[config.mk]
export PLATFORM = asap7
export DESIGN_NAME = tiny_nn_fp_add_arb
export DESIGN_NICKNAME = d
export VERILOG_FILES = /design/src/rtl/tiny_nn_fp_add_arb.sv
export SDC_FILE = /design/constraint.sdc
export NUM_CORES = 1
export LEC_CHECK = 0
export BUFFER_PORTS_ARGS = -buffer_cell BUFx2_ASAP7_75t_R
export CORE_MARGIN = 1.5
export CORE_UTILIZATION = 40
export CORNER = WC
export CTS_CLUSTER_SIZE = 12
export DETAILED_ROUTE_END_ITERATION = 10
export PLACE_DENSITY = 0.71
export SKIP_CTS_REPAIR_TIMING = 1
export SKIP_LAST_GASP = 1
export SYNTH_ARGS = -nofsm -noshare
export SYNTH_HDL_FRONTEND = slang
export SYNTH_SLANG_ARGS = --single-unit
[constraint.sdc]
# times in ps, capacitances in fF
create_clock -name clk_i -period 2990 [get_ports clk_i]
set_clock_uncertainty 20 [all_clocks]
set_input_delay 747.5 -clock clk_i [delete_from_list [all_inputs] [get_ports clk_i]]
set_output_delay 747.5 -clock clk_i [all_outputs]
set_load 5 [all_outputs]
[src/rtl/tiny_nn_fp_add_arb.sv]
// Round-robin sharing of one fixed-latency bfloat adder among NumReq requesters.
// Tracks requester ID through the adder latency; NaN operands bypass the adder.
module tiny_nn_fp_add_arb #(
  parameter int unsigned NumReq         = 4,
  parameter int unsigned AddLatency     = 3,
  parameter int unsigned MaxOutstanding = 2
) (
  input  logic                   clk_i,
  input  logic                   rst_ni,
  input  logic [NumReq-1:0]      req_valid_i,
  output logic [NumReq-1:0]      req_ready_o,
  input  logic [NumReq*16-1:0]   req_a_i,
  input  logic [NumReq*16-1:0]   req_b_i,
  output logic [NumReq-1:0]      resp_valid_o,
  output logic [15:0]            resp_result_o,
  output logic                   add_valid_o,
  output logic [15:0]            add_a_o,
  output logic [15:0]            add_b_o,
  input  logic [15:0]            add_result_i,
  output logic                   busy_o
);

  localparam int unsigned IdW  = (NumReq > 1) ? $clog2(NumReq) : 1;
  localparam int unsigned CntW = $clog2(MaxOutstanding + 1);
  localparam logic [15:0] FPZero   = 16'h0000;
  localparam logic [15:0] FPStdNaN = 16'hFFFF;

  // No denormals, and negative zero is treated as NaN.
  function automatic logic is_nan(input logic [15:0] x);
    logic [7:0] e;
    logic [6:0] m;
    e = x[14:7];
    m = x[6:0];
    return ((e == 8'h00) && ((m != 7'd0) || x[15])) || ((e == 8'hFF) && (m != 7'd0));
  endfunction

  logic [IdW-1:0]        ptr_q, ptr_d;
  logic [CntW-1:0]       cnt_q [NumReq];
  logic [CntW-1:0]       cnt_d [NumReq];
  logic [AddLatency-1:0] st_valid_q, st_valid_d;
  logic [AddLatency-1:0] st_nan_q, st_nan_d;
  logic [IdW-1:0]        st_id_q [AddLatency];
  logic [IdW-1:0]        st_id_d [AddLatency];
  logic [NumReq-1:0]     resp_valid_q, resp_valid_d;
  logic [15:0]           resp_result_q, resp_result_d;

  logic [NumReq-1:0] eligible, gnt;
  logic [IdW-1:0]    gnt_id;
  logic              gnt_any, gnt_nan;
  logic [15:0]       gnt_a, gnt_b;
  int unsigned       idx;

  // Grants are suppressed while reset is held so outputs match their reset values.
  always_comb begin
    eligible = '0;
    gnt      = '0;
    gnt_id   = '0;
    gnt_any  = 1'b0;
    gnt_a    = FPZero;
    gnt_b    = FPZero;
    idx      = 0;
    for (int i = 0; i < NumReq; i++) begin
      eligible[i] = rst_ni && req_valid_i[i] && (32'(cnt_q[i]) < MaxOutstanding);
    end
    for (int unsigned off = 0; off < NumReq; off++) begin
      idx = 32'(ptr_q) + off;
      if (idx >= NumReq) idx = idx - NumReq;
      if (!gnt_any && eligible[IdW'(idx)]) begin
        gnt_any = 1'b1;
        gnt_id  = IdW'(idx);
      end
    end
    for (int i = 0; i < NumReq; i++) begin
      if (gnt_any && (gnt_id == IdW'(i))) begin
        gnt[i] = 1'b1;
        gnt_a  = req_a_i[16*i +: 16];
        gnt_b  = req_b_i[16*i +: 16];
      end
    end
    gnt_nan = is_nan(gnt_a) || is_nan(gnt_b);
  end

  assign req_ready_o = gnt;
  assign add_valid_o = gnt_any && !gnt_nan;
  assign add_a_o     = add_valid_o ? gnt_a : FPZero;
  assign add_b_o     = add_valid_o ? gnt_b : FPZero;

  always_comb begin
    ptr_d = ptr_q;
    if (gnt_any) begin
      ptr_d = (gnt_id == IdW'(NumReq - 1)) ? '0 : gnt_id + IdW'(1);
    end

    st_valid_d[0] = gnt_any;
    st_nan_d[0]   = gnt_nan;
    st_id_d[0]    = gnt_id;
    for (int s = 1; s < AddLatency; s++) begin
      st_valid_d[s] = st_valid_q[s-1];
      st_nan_d[s]   = st_nan_q[s-1];
      st_id_d[s]    = st_id_q[s-1];
    end

    // The last stage lines up with add_result_i; NaN entries never look at it.
    resp_valid_d  = '0;
    resp_result_d = resp_result_q;
    if (st_valid_q[AddLatency-1]) begin
      resp_valid_d  = NumReq'(1) << st_id_q[AddLatency-1];
      resp_result_d = st_nan_q[AddLatency-1] ? FPStdNaN : add_result_i;
    end

    for (int i = 0; i < NumReq; i++) begin
      cnt_d[i] = cnt_q[i];
      if (gnt[i] && !resp_valid_q[i]) begin
        cnt_d[i] = cnt_q[i] + CntW'(1);
      end else if (!gnt[i] && resp_valid_q[i]) begin
        cnt_d[i] = cnt_q[i] - CntW'(1);
      end
    end
  end

  always_ff @(posedge clk_i or negedge rst_ni) begin
    if (!rst_ni) begin
      ptr_q         <= '0;
      st_valid_q    <= '0;
      st_nan_q      <= '0;
      resp_valid_q  <= '0;
      resp_result_q <= FPZero;
      for (int i = 0; i < NumReq; i++) cnt_q[i] <= '0;
      for (int s = 0; s < AddLatency; s++) st_id_q[s] <= '0;
    end else begin
      for (int i = 0; i < NumReq; i++) begin
        assert (!(resp_valid_q[i] && (cnt_q[i] == '0)));
      end
      ptr_q         <= ptr_d;
      st_valid_q    <= st_valid_d;
      st_nan_q      <= st_nan_d;
      resp_valid_q  <= resp_valid_d;
      resp_result_q <= resp_result_d;
      for (int i = 0; i < NumReq; i++) cnt_q[i] <= cnt_d[i];
      for (int s = 0; s < AddLatency; s++) st_id_q[s] <= st_id_d[s];
    end
  end

  assign resp_valid_o  = resp_valid_q;
  assign resp_result_o = resp_result_q;
  assign busy_o        = (|st_valid_q) || (|resp_valid_q);

endmodule

Word level (Yosys, flattened, before mapping)
Cells that the tools add are included.
- register bits: 42
- output and inout bits: 58
- muxes and demuxes: 45
- eq/ne operators: 5
- order comparisons: 12
- add/sub/neg operators: 16
- shifts and indexed selects: 1
- reduce and logical (&&, ||, !) cells: 57
- operators by type and width (operator ; count):
    two-way mux 16 bit ; 11
    two-way mux 2 bit ; 17
    logical AND 1 bit ; 28
    == test 8 bit, second input constant ; 2
    zero test 8 bit ; 2
    subtractor 2 x 1 -> 2 bit, second input constant ; 8
    nonzero test 7 bit ; 2
    zero test 1 bit ; 12
    < comparator 2 x 3 -> 1 bit, second input constant ; 4
    two-way mux 1 bit ; 12
    adder 2 x 1 -> 2 bit, second input constant ; 5
    greater-or-equal comparator 3 bit, second input constant ; 3
    binary-select mux 1 bit (select 2 bit) ; 4
    < comparator 2 bit, second input constant ; 4
    nonzero test 2 bit ; 4
    adder 2 x 2 -> 3 bit, second input constant ; 2
    logical OR 1 bit ; 6
    == test 2 bit, second input constant ; 2
    two-way mux 4 bit ; 1
    OR reduction 4 bit ; 1
    left shift 1 x 2 -> 4 bit, first input constant ; 1
    adder 2 x 1 -> 3 bit, second input constant ; 1
    greater-or-equal comparator 2 x 3 -> 1 bit, second input constant ; 1
    OR reduction 3 bit ; 1
    2 further kinds ; 2

Depth between registers and ports, before layout
Gate-level depths: netlist of run 1.
- depth after elaboration: 28
- gate-level depth with buffers: 16

Worst setup path after synthesis of run 1
OpenSTA, ideal clock, no wires.
- path type: input port to output port
- start: input rst_ni
- end: output add_a_o[10]
- arrival time: 1362.9 ps
- buffers on the path: 6
- setup slack: 859.6 ps
- stages: 15
- path through: BUFx6f -> INVx2 -> OR4x1 -> AO32x1 -> BUFx6f -> NAND2x2 -> AND3x1 -> BUFx3 -> BUFx3 -> BUFx2 -> AOI221x1 -> AND4x1 -> AO22x2 -> BUFx2 -> AND3x2
- longest elaborated chain between the ends: 28
- RTL lines (what ; line ; source):
    start: declaration ; 9 ; input logic rst_ni,
    logical AND 1 bit (2 in a row) ; 63 ; eligible[i] = rst_ni && req_valid_i[i] && (32'(cnt_q[i]) < MaxOutstanding);
    binary-select mux 1 bit (select 2 bit) ; 68 ; if (!gnt_any && eligible[IdW'(idx)]) begin
    two-way mux 1 bit (implied by the code) ; 68 ;
    two-way mux 1 bit ; 68 ;
    zero test 1 bit ; 68 ;
    logical AND 1 bit ; 68 ;
    two-way mux 1 bit ; 68 ;
    zero test 1 bit ; 68 ;
    (+11 left out) ; n/a ;
    nonzero test 7 bit ; 34 ; return ((e == 8'h00) && ((m != 7'd0) || x[15])) || ((e == 8'hFF) && (m != 7'd0));
    logical OR 1 bit ; 34 ;
    logical AND 1 bit ; 34 ;
    logical OR 1 bit ; 34 ;
    logical OR 1 bit ; 80 ; gnt_nan = is_nan(gnt_a) || is_nan(gnt_b);
    zero test 1 bit ; 84 ; assign add_valid_o = gnt_any && !gnt_nan;
    logical AND 1 bit ; 84 ;
    two-way mux 16 bit (*) ; 85 ; assign add_a_o = add_valid_o ? gnt_a : FPZero;
    end: declaration ; 17 ; output logic [15:0] add_a_o,
Every way passes the cells marked *; elsewhere a longest branch is shown, timed or not. The select of a mux whose other input is x is not followed.

Final worst setup path of run 1
Ends and elaborated chain as after synthesis.

==> impl_metrics.toml, run 1 <==
[yosys]
synthArstFlopShare = 1.000
ys_ff_latch = 42
synthesis.area_sq_um = 53.95
netlist_top_cells_area = "DFFASRHQNx1 (30%), OA21x2 (7.2%), AND3x1 (7.1%)"
ys_dominant_reg_cell = "DFFASRHQNx1"
synthesis.area_per_instance_sq_um = 0.1234
synth_top_cell_area_share = 0.2951
yosysSeqAreaShare = 0.2951
yosys_synthesis_warning_count = 1
synthesis.instances = 437
post-synth-top-area-cell = "DFFASRHQNx1"
netlist-cell-type-count = 40

[clocking]
clock_sink_count = 42
worstSkewPairLatency_ps = 82
numCtsBuffers = 5
ctsRootBufferMaster = "BUFx4"
clock_path_buffers = 2
htree_levels = 2
worst_setup_hold_path_clk_slew_ps = 39
cts_tree = "built"

[power_and_ir_drop]
power.density_cell_area_nw_per_um2 = 1324
static-leakage-power_nw = 810.6
vdd.ir_drop.worst_mv = 0.5127

[layout]
final_layout_size_suffix_gt1_frac = 0.4909
layout.nets = 809
mostFrequentLayoutCells = "BUFx2 (211), INVx1 (67), AND3x1 (44), DFFASRHQNx1 (42), TIEHIx1 (42)"
antenna_cells = 0
syn2layout_area_growth_pct = 31.65
final_common_cell = "BUFx2"

[setup_path]
timing.critical_path.slowest_stage_cell = "AND3x1"
timing.critical_path.max_delay_family = "simple AND/OR/NAND/NOR gates"
critical_path.most_common_cell = "BUFx2"
crit_chain = "BUFx2, AND4x1, AO21x1, NAND2x1, BUFx3, NAND2x2, AND3x1, BUFx2, AOI221x1, OA21x2, AND4x1, OA22x2, AND3x2, BUFx2"
timing.critical_path.buf_inv = 4
worst_setup_path_start_kind = "input pin"
timing.critical_path.slowest_cell_delay_ps = 131
critical_path.max_fanout = 51
worst_setup_path_end_kind = "output pin"
arrival_ps = 1756
worst-setup-path-type = "in2out"
regToRegSetupSlack_ps = 1914
cp.required_ps = 2223

[timing]
drv_slew = 0
grt_setup_unrepaired = "false"
postLayoutSetupSlackWorst_ps = 466.7
timing.hold.ws_ps = 42.15
finalHoldViolCount = 0
setup-tns-final_ps = 0
post-route-min-period_ps = 2523
slew_headroom = 0.2427
tightestPinTransition_ps = 242.3
final_setup_viols = 0
timing.fmax_mhz = 396.3
final.period_utilization = 0.8439

[min_path]
holdCritPathClass = "reg2reg"

[routing]
drt_first_iter_violations = 132
detail_route.first_pass.iterations = 4
routed_wire_length_per_instance_um = 2.281
detail_route.drc_violations = 0
drt_wl_total_mm = 1.697
route.vias.total = 5151
antenna_left = 0
post_drt_via_cell_ratio = 6.923

[die]
starting_density_of_the_core = 0.4117
top_level_port_count = 208
core_region_area_sq_um = 131.0
die_width_um = 14.61
floorplan.die.height_um = 14.61
rows = 42
dieArea_sq_um = 213.5

[outcome]
run_status = "finished, final reports clean"

[global_route]
pin_count_of_the_biggest_net_entering_global_routing = 52
grt_pass1_vias = 4878
globalRouteTotalUtil = 0.09221
first_pass_grt_wire_length_mm = 2.489
grt_overflow = 0

[flow_run]
drv.max_cap_violation_count = 0

[placement]
routability_driven_placement_congestion_ratio = 0.5852
io_buffers = 207
dpl_worst_slack_ps = 490.7
dp.final_hpwl_mm = 1.399
synth_stat cells, drive strengths merged, types with 3 or more instances:
cell	number
AND2	9
AND3	73
AND4	13
AO21	17
AO22	3
AO221	22
AO222	5
AOI21	24
AOI221	6
BUF	37
DFFASRHQN	42
INV	70
NAND2	13
NOR2	6
OA21	38
OR3	23
OR4	7
XNOR2	8
where the power goes:
part / internal [mW] / switching (mW) / total [mW]
combinational: 0.0267 / 0.0383 / 0.0656
sequential: 0.0184 / 0.00275 / 0.0213
clock: 0.00287 / 0.00421 / 0.00708
total: 0.0480 / 0.0452 / 0.0940
final timing paths:
kind | start | end | cells past startpoint
worst max-delay path | rst_ni | add_a_o[10] | 14
worst min-delay path | st_id_d[0]$_DFF_PN0_ | st_id_q[0]$_DFF_PN0_ | 1
worst max register to register | ptr_q[0]$_DFFE_PN0P_ | st_nan_q[0]$_DFF_PN0_ | 12
worst min register to register | st_id_d[0]$_DFF_PN0_ | st_id_q[0]$_DFF_PN0_ | 1
max in group asynchronous | rst_ni | cnt_q[2]$_DFFE_PN0P_ | 2
min in group asynchronous | rst_ni | resp_result_o[1]$_DFFE_PN0P_ | 1
stage by stage:
stage,utilization,cells,total power [mW],instance area (sq um)
4_1_cts,0.5419,744,0.09425,71.02
5_1_grt,0.5419,744,0.09754,71.02
3_5_place_dp,0.5363,736,0.08724,70.28
2_1_floorplan,-,478,0.07572,55.74
6_report,0.5419,744,0.09403,71.02
3_3_place_gp,0.5363,736,0.08644,70.28
area by class of cell:
cell class,instances,area (sq um)
Multi-Input combinational cell,287,31.54
Sequential cell,42,15.92
Tap cell,84,2.449
Tie cell,42,1.837
Timing Repair Buffer,211,15.40
Clock buffer,6,0.5832
Inverter,70,3.135
Clock inverter,2,0.1604
Fill cell,722,60.03
logic make-up after synthesis:
logic type,Yosys count,share of synthesized area
AND/OR/NAND/NOR,149,0.2605
AO/OA/AOI/OAI,130,0.3000
buffers and inverters,107,0.1197
flip-flops,42,0.2951
XOR/XNOR,8,0.02378
other,1,0.0008108
sequential cells by signal (all words and copies together) (netlist names):
name	count
resp_result_o	16
cnt_q	8
resp_valid_o	4
st_id_d	4
st_nan_q	3
st_valid_q	3
ptr_q	2
st_id_q	2
per-layer routing:
layer | routed length [um] | GRT usage | part of all wire | up-vias
M4 | 258 | 0.05918 | 0.15 | 154
M7 | 0 | 0 | 0 | -
M1 | - | - | - | 1970
M3 | 721 | 0.1675 | 0.42 | 429
M2 | 523 | 0.1726 | 0.31 | 2598
M5 | 194 | 0.05870 | 0.11 | 0
M6 | 0 | 0 | 0 | 0
No activity file was read; power rests on OpenSTA's default activity.
==> run 2: changes to the inputs <==
==> constraint.sdc (replaced) <==
# times in ps, capacitances in fF
create_clock -name clk_i -period 2600 [get_ports clk_i]
set_clock_uncertainty 20 [all_clocks]
set_input_delay 650 -clock clk_i [delete_from_list [all_inputs] [get_ports clk_i]]
set_output_delay 650 -clock clk_i [all_outputs]
set_load 5 [all_outputs]
==> impl_metrics.toml, run 2 (same netlist as run 1, synthesis figures left out) <==
[outcome]
run_status = "finished, final reports clean"

[placement]
placedCellCount = 736
dp.final_hpwl_mm = 1.393
routability_driven_placement_congestion_ratio = 0.5700
place_area_sq_um = 70.26
dpl_worst_slack_ps = 333.0
io_buffers = 207

[layout]
layout.nets = 809
syn2layout_area_growth_pct = 32.05
largest_register_ff_count = 16
layout.cell_area.non_filler_sq_um = 71.24
mostFrequentLayoutCells = "BUFx2 (211), INVx1 (67), AND3x1 (44), DFFASRHQNx1 (42), TIEHIx1 (42)"
final_layout_size_suffix_gt1_frac = 0.4909
fillerInstances = 740
stdcell_count = 744
final_core_utilization = 0.5436
antenna_cells = 0
final_common_cell = "BUFx2"

[timing]
timing.hold.ws_ps = 46.64
post-route-min-period_ps = 2277
finalHoldViolCount = 0
timing.fmax_mhz = 439.2
final.period_utilization = 0.8757
final_setup_viols = 0
tightestPinTransition_ps = 268.8
slew_headroom = 0.1599
setup-tns-final_ps = 0
drv_slew = 0
postLayoutSetupSlackWorst_ps = 323.2
grt_setup_unrepaired = "false"

[routing]
detail_route.first_pass.iterations = 6
antenna_left = 0
route.vias.total = 5229
routed_wire_length_per_instance_um = 2.261
post_drt_via_cell_ratio = 7.028
drt_first_iter_violations = 117
drt_wl_total_mm = 1.682
detail_route.drc_violations = 0

[global_route]
grt_pass1_vias = 5007
globalRoutem4Util = 0.06607
globalRouteTotalUtil = 0.09285
gr_layer_usage_m2 = 0.1738
pin_count_of_the_biggest_net_entering_global_routing = 45
first_pass_grt_wire_length_mm = 2.538
grt_overflow = 0
global_route.usage.m3 = 0.1660
top_usage_layer = "M2"

[clocking]
clock_sink_count = 42
clock_path_buffers = 2
numCtsBuffers = 5
worst_setup_hold_path_clk_slew_ps = 35
cts_tree = "built"
htree_levels = 2
worstSkewPairLatency_ps = 81
ctsRootBufferMaster = "BUFx4"

[setup_path]
timing.critical_path.slowest_cell_delay_ps = 129
worst-setup-path-type = "in2out"
setup.worst_path.start = "rst_ni"
worst_setup_path_end_kind = "output pin"
regToRegSetupSlack_ps = 1591
critical_path.most_common_cell = "BUFx2"
crit_chain = "BUFx2, AND4x1, AO21x1, NAND2x1, NAND2x2, AND3x1, BUFx2, AOI221x1, OA21x2, AND4x1, OA22x2, AND3x2, BUFx2"
arrival_ps = 1607
timing.critical_path.max_delay_family = "simple AND/OR/NAND/NOR gates"
rr_worst_depth = 11
logic_depth_of_the_worst_path_buffers_included = 13
cp.required_ps = 1930
worst_setup_path_start_kind = "input pin"
timing.critical_path.slowest_stage_cell = "AND3x1"
regToRegEndpoint = "st_nan_q[0]$_DFF_PN0_"
timing.critical_path.buf_inv = 3
worstSetupEndpoint = "add_a_o[6]"
worst_r2r_startpoint = "ptr_q[0]$_DFFE_PN0P_"
critical_path.max_fanout = 34

[die]
rows = 42
top_level_port_count = 208
floorplan.die.height_um = 14.61
dieArea_sq_um = 213.5
die_width_um = 14.61
core_region_area_sq_um = 131.0
starting_density_of_the_core = 0.4117

[power_and_ir_drop]
fin_total_pwr_mw = 0.1098
static-leakage-power_nw = 815.4
vdd.ir_drop.worst_mv = 0.5614
power.density_cell_area_nw_per_um2 = 1541

[min_path]
holdCritPathClass = "reg2reg"

[flow_run]
drv.max_cap_violation_count = 0
## run 2: changes by cell type in the layout (fill, tap and decap cells not counted), sizes merged
cell  delta
INV      -1
BUF      +1
## run 2: worst min-delay path by stage
| stage | from | end | slack, ps | cells after the start |
|---|---|---|---|---|
| global route | st_id_d[1]$_DFF_PN0_ | st_id_q[1]$_DFF_PN0_ | 48 | 1 |
| CTS | st_id_d[1]$_DFF_PN0_ | st_id_q[1]$_DFF_PN0_ | 46 | 1 |
| finish | st_id_d[1]$_DFF_PN0_ | st_id_q[1]$_DFF_PN0_ | 47 | 1 |
| global placement | st_id_d[2]$_DFF_PN0_ | st_id_d[0]$_DFF_PN0_ | 47 | 1 |
| floorplan | st_id_d[2]$_DFF_PN0_ | st_id_d[0]$_DFF_PN0_ | 47 | 1 |
| detailed placement | st_nan_q[0]$_DFF_PN0_ | st_nan_q[1]$_DFF_PN0_ | 48 | 1 |
## run 2: report_power, final
group,switching (mW),internal (mW)
logic,0.0440,0.0307
clock network,0.00475,0.00514
registers,0.00316,0.0212
total,0.0519,0.0570
## run 2: routing by layer
metal	vias up	wire length, um
M2	2629	511
M4	153	266
M6	0	0
M5	0	190
M7	-	0
M1	1970	-
M3	477	714
## run 2: area by class of cell
| type | count | area [sq um] | share of cell area |
|---|---|---|---|
| multi-input combinational | 287 | 31.54 | 0.4427 |
| sequential | 42 | 15.92 | 0.2235 |
| timing repair buffer | 211 | 15.38 | 0.2159 |
| inverter | 70 | 3.135 | 0.04400 |
| tap | 84 | 2.449 | 0.03438 |
| tie | 42 | 1.837 | 0.02579 |
| clock buffer | 7 | 0.8894 | 0.01248 |
| clock inverter | 1 | 0.08748 | 0.001228 |
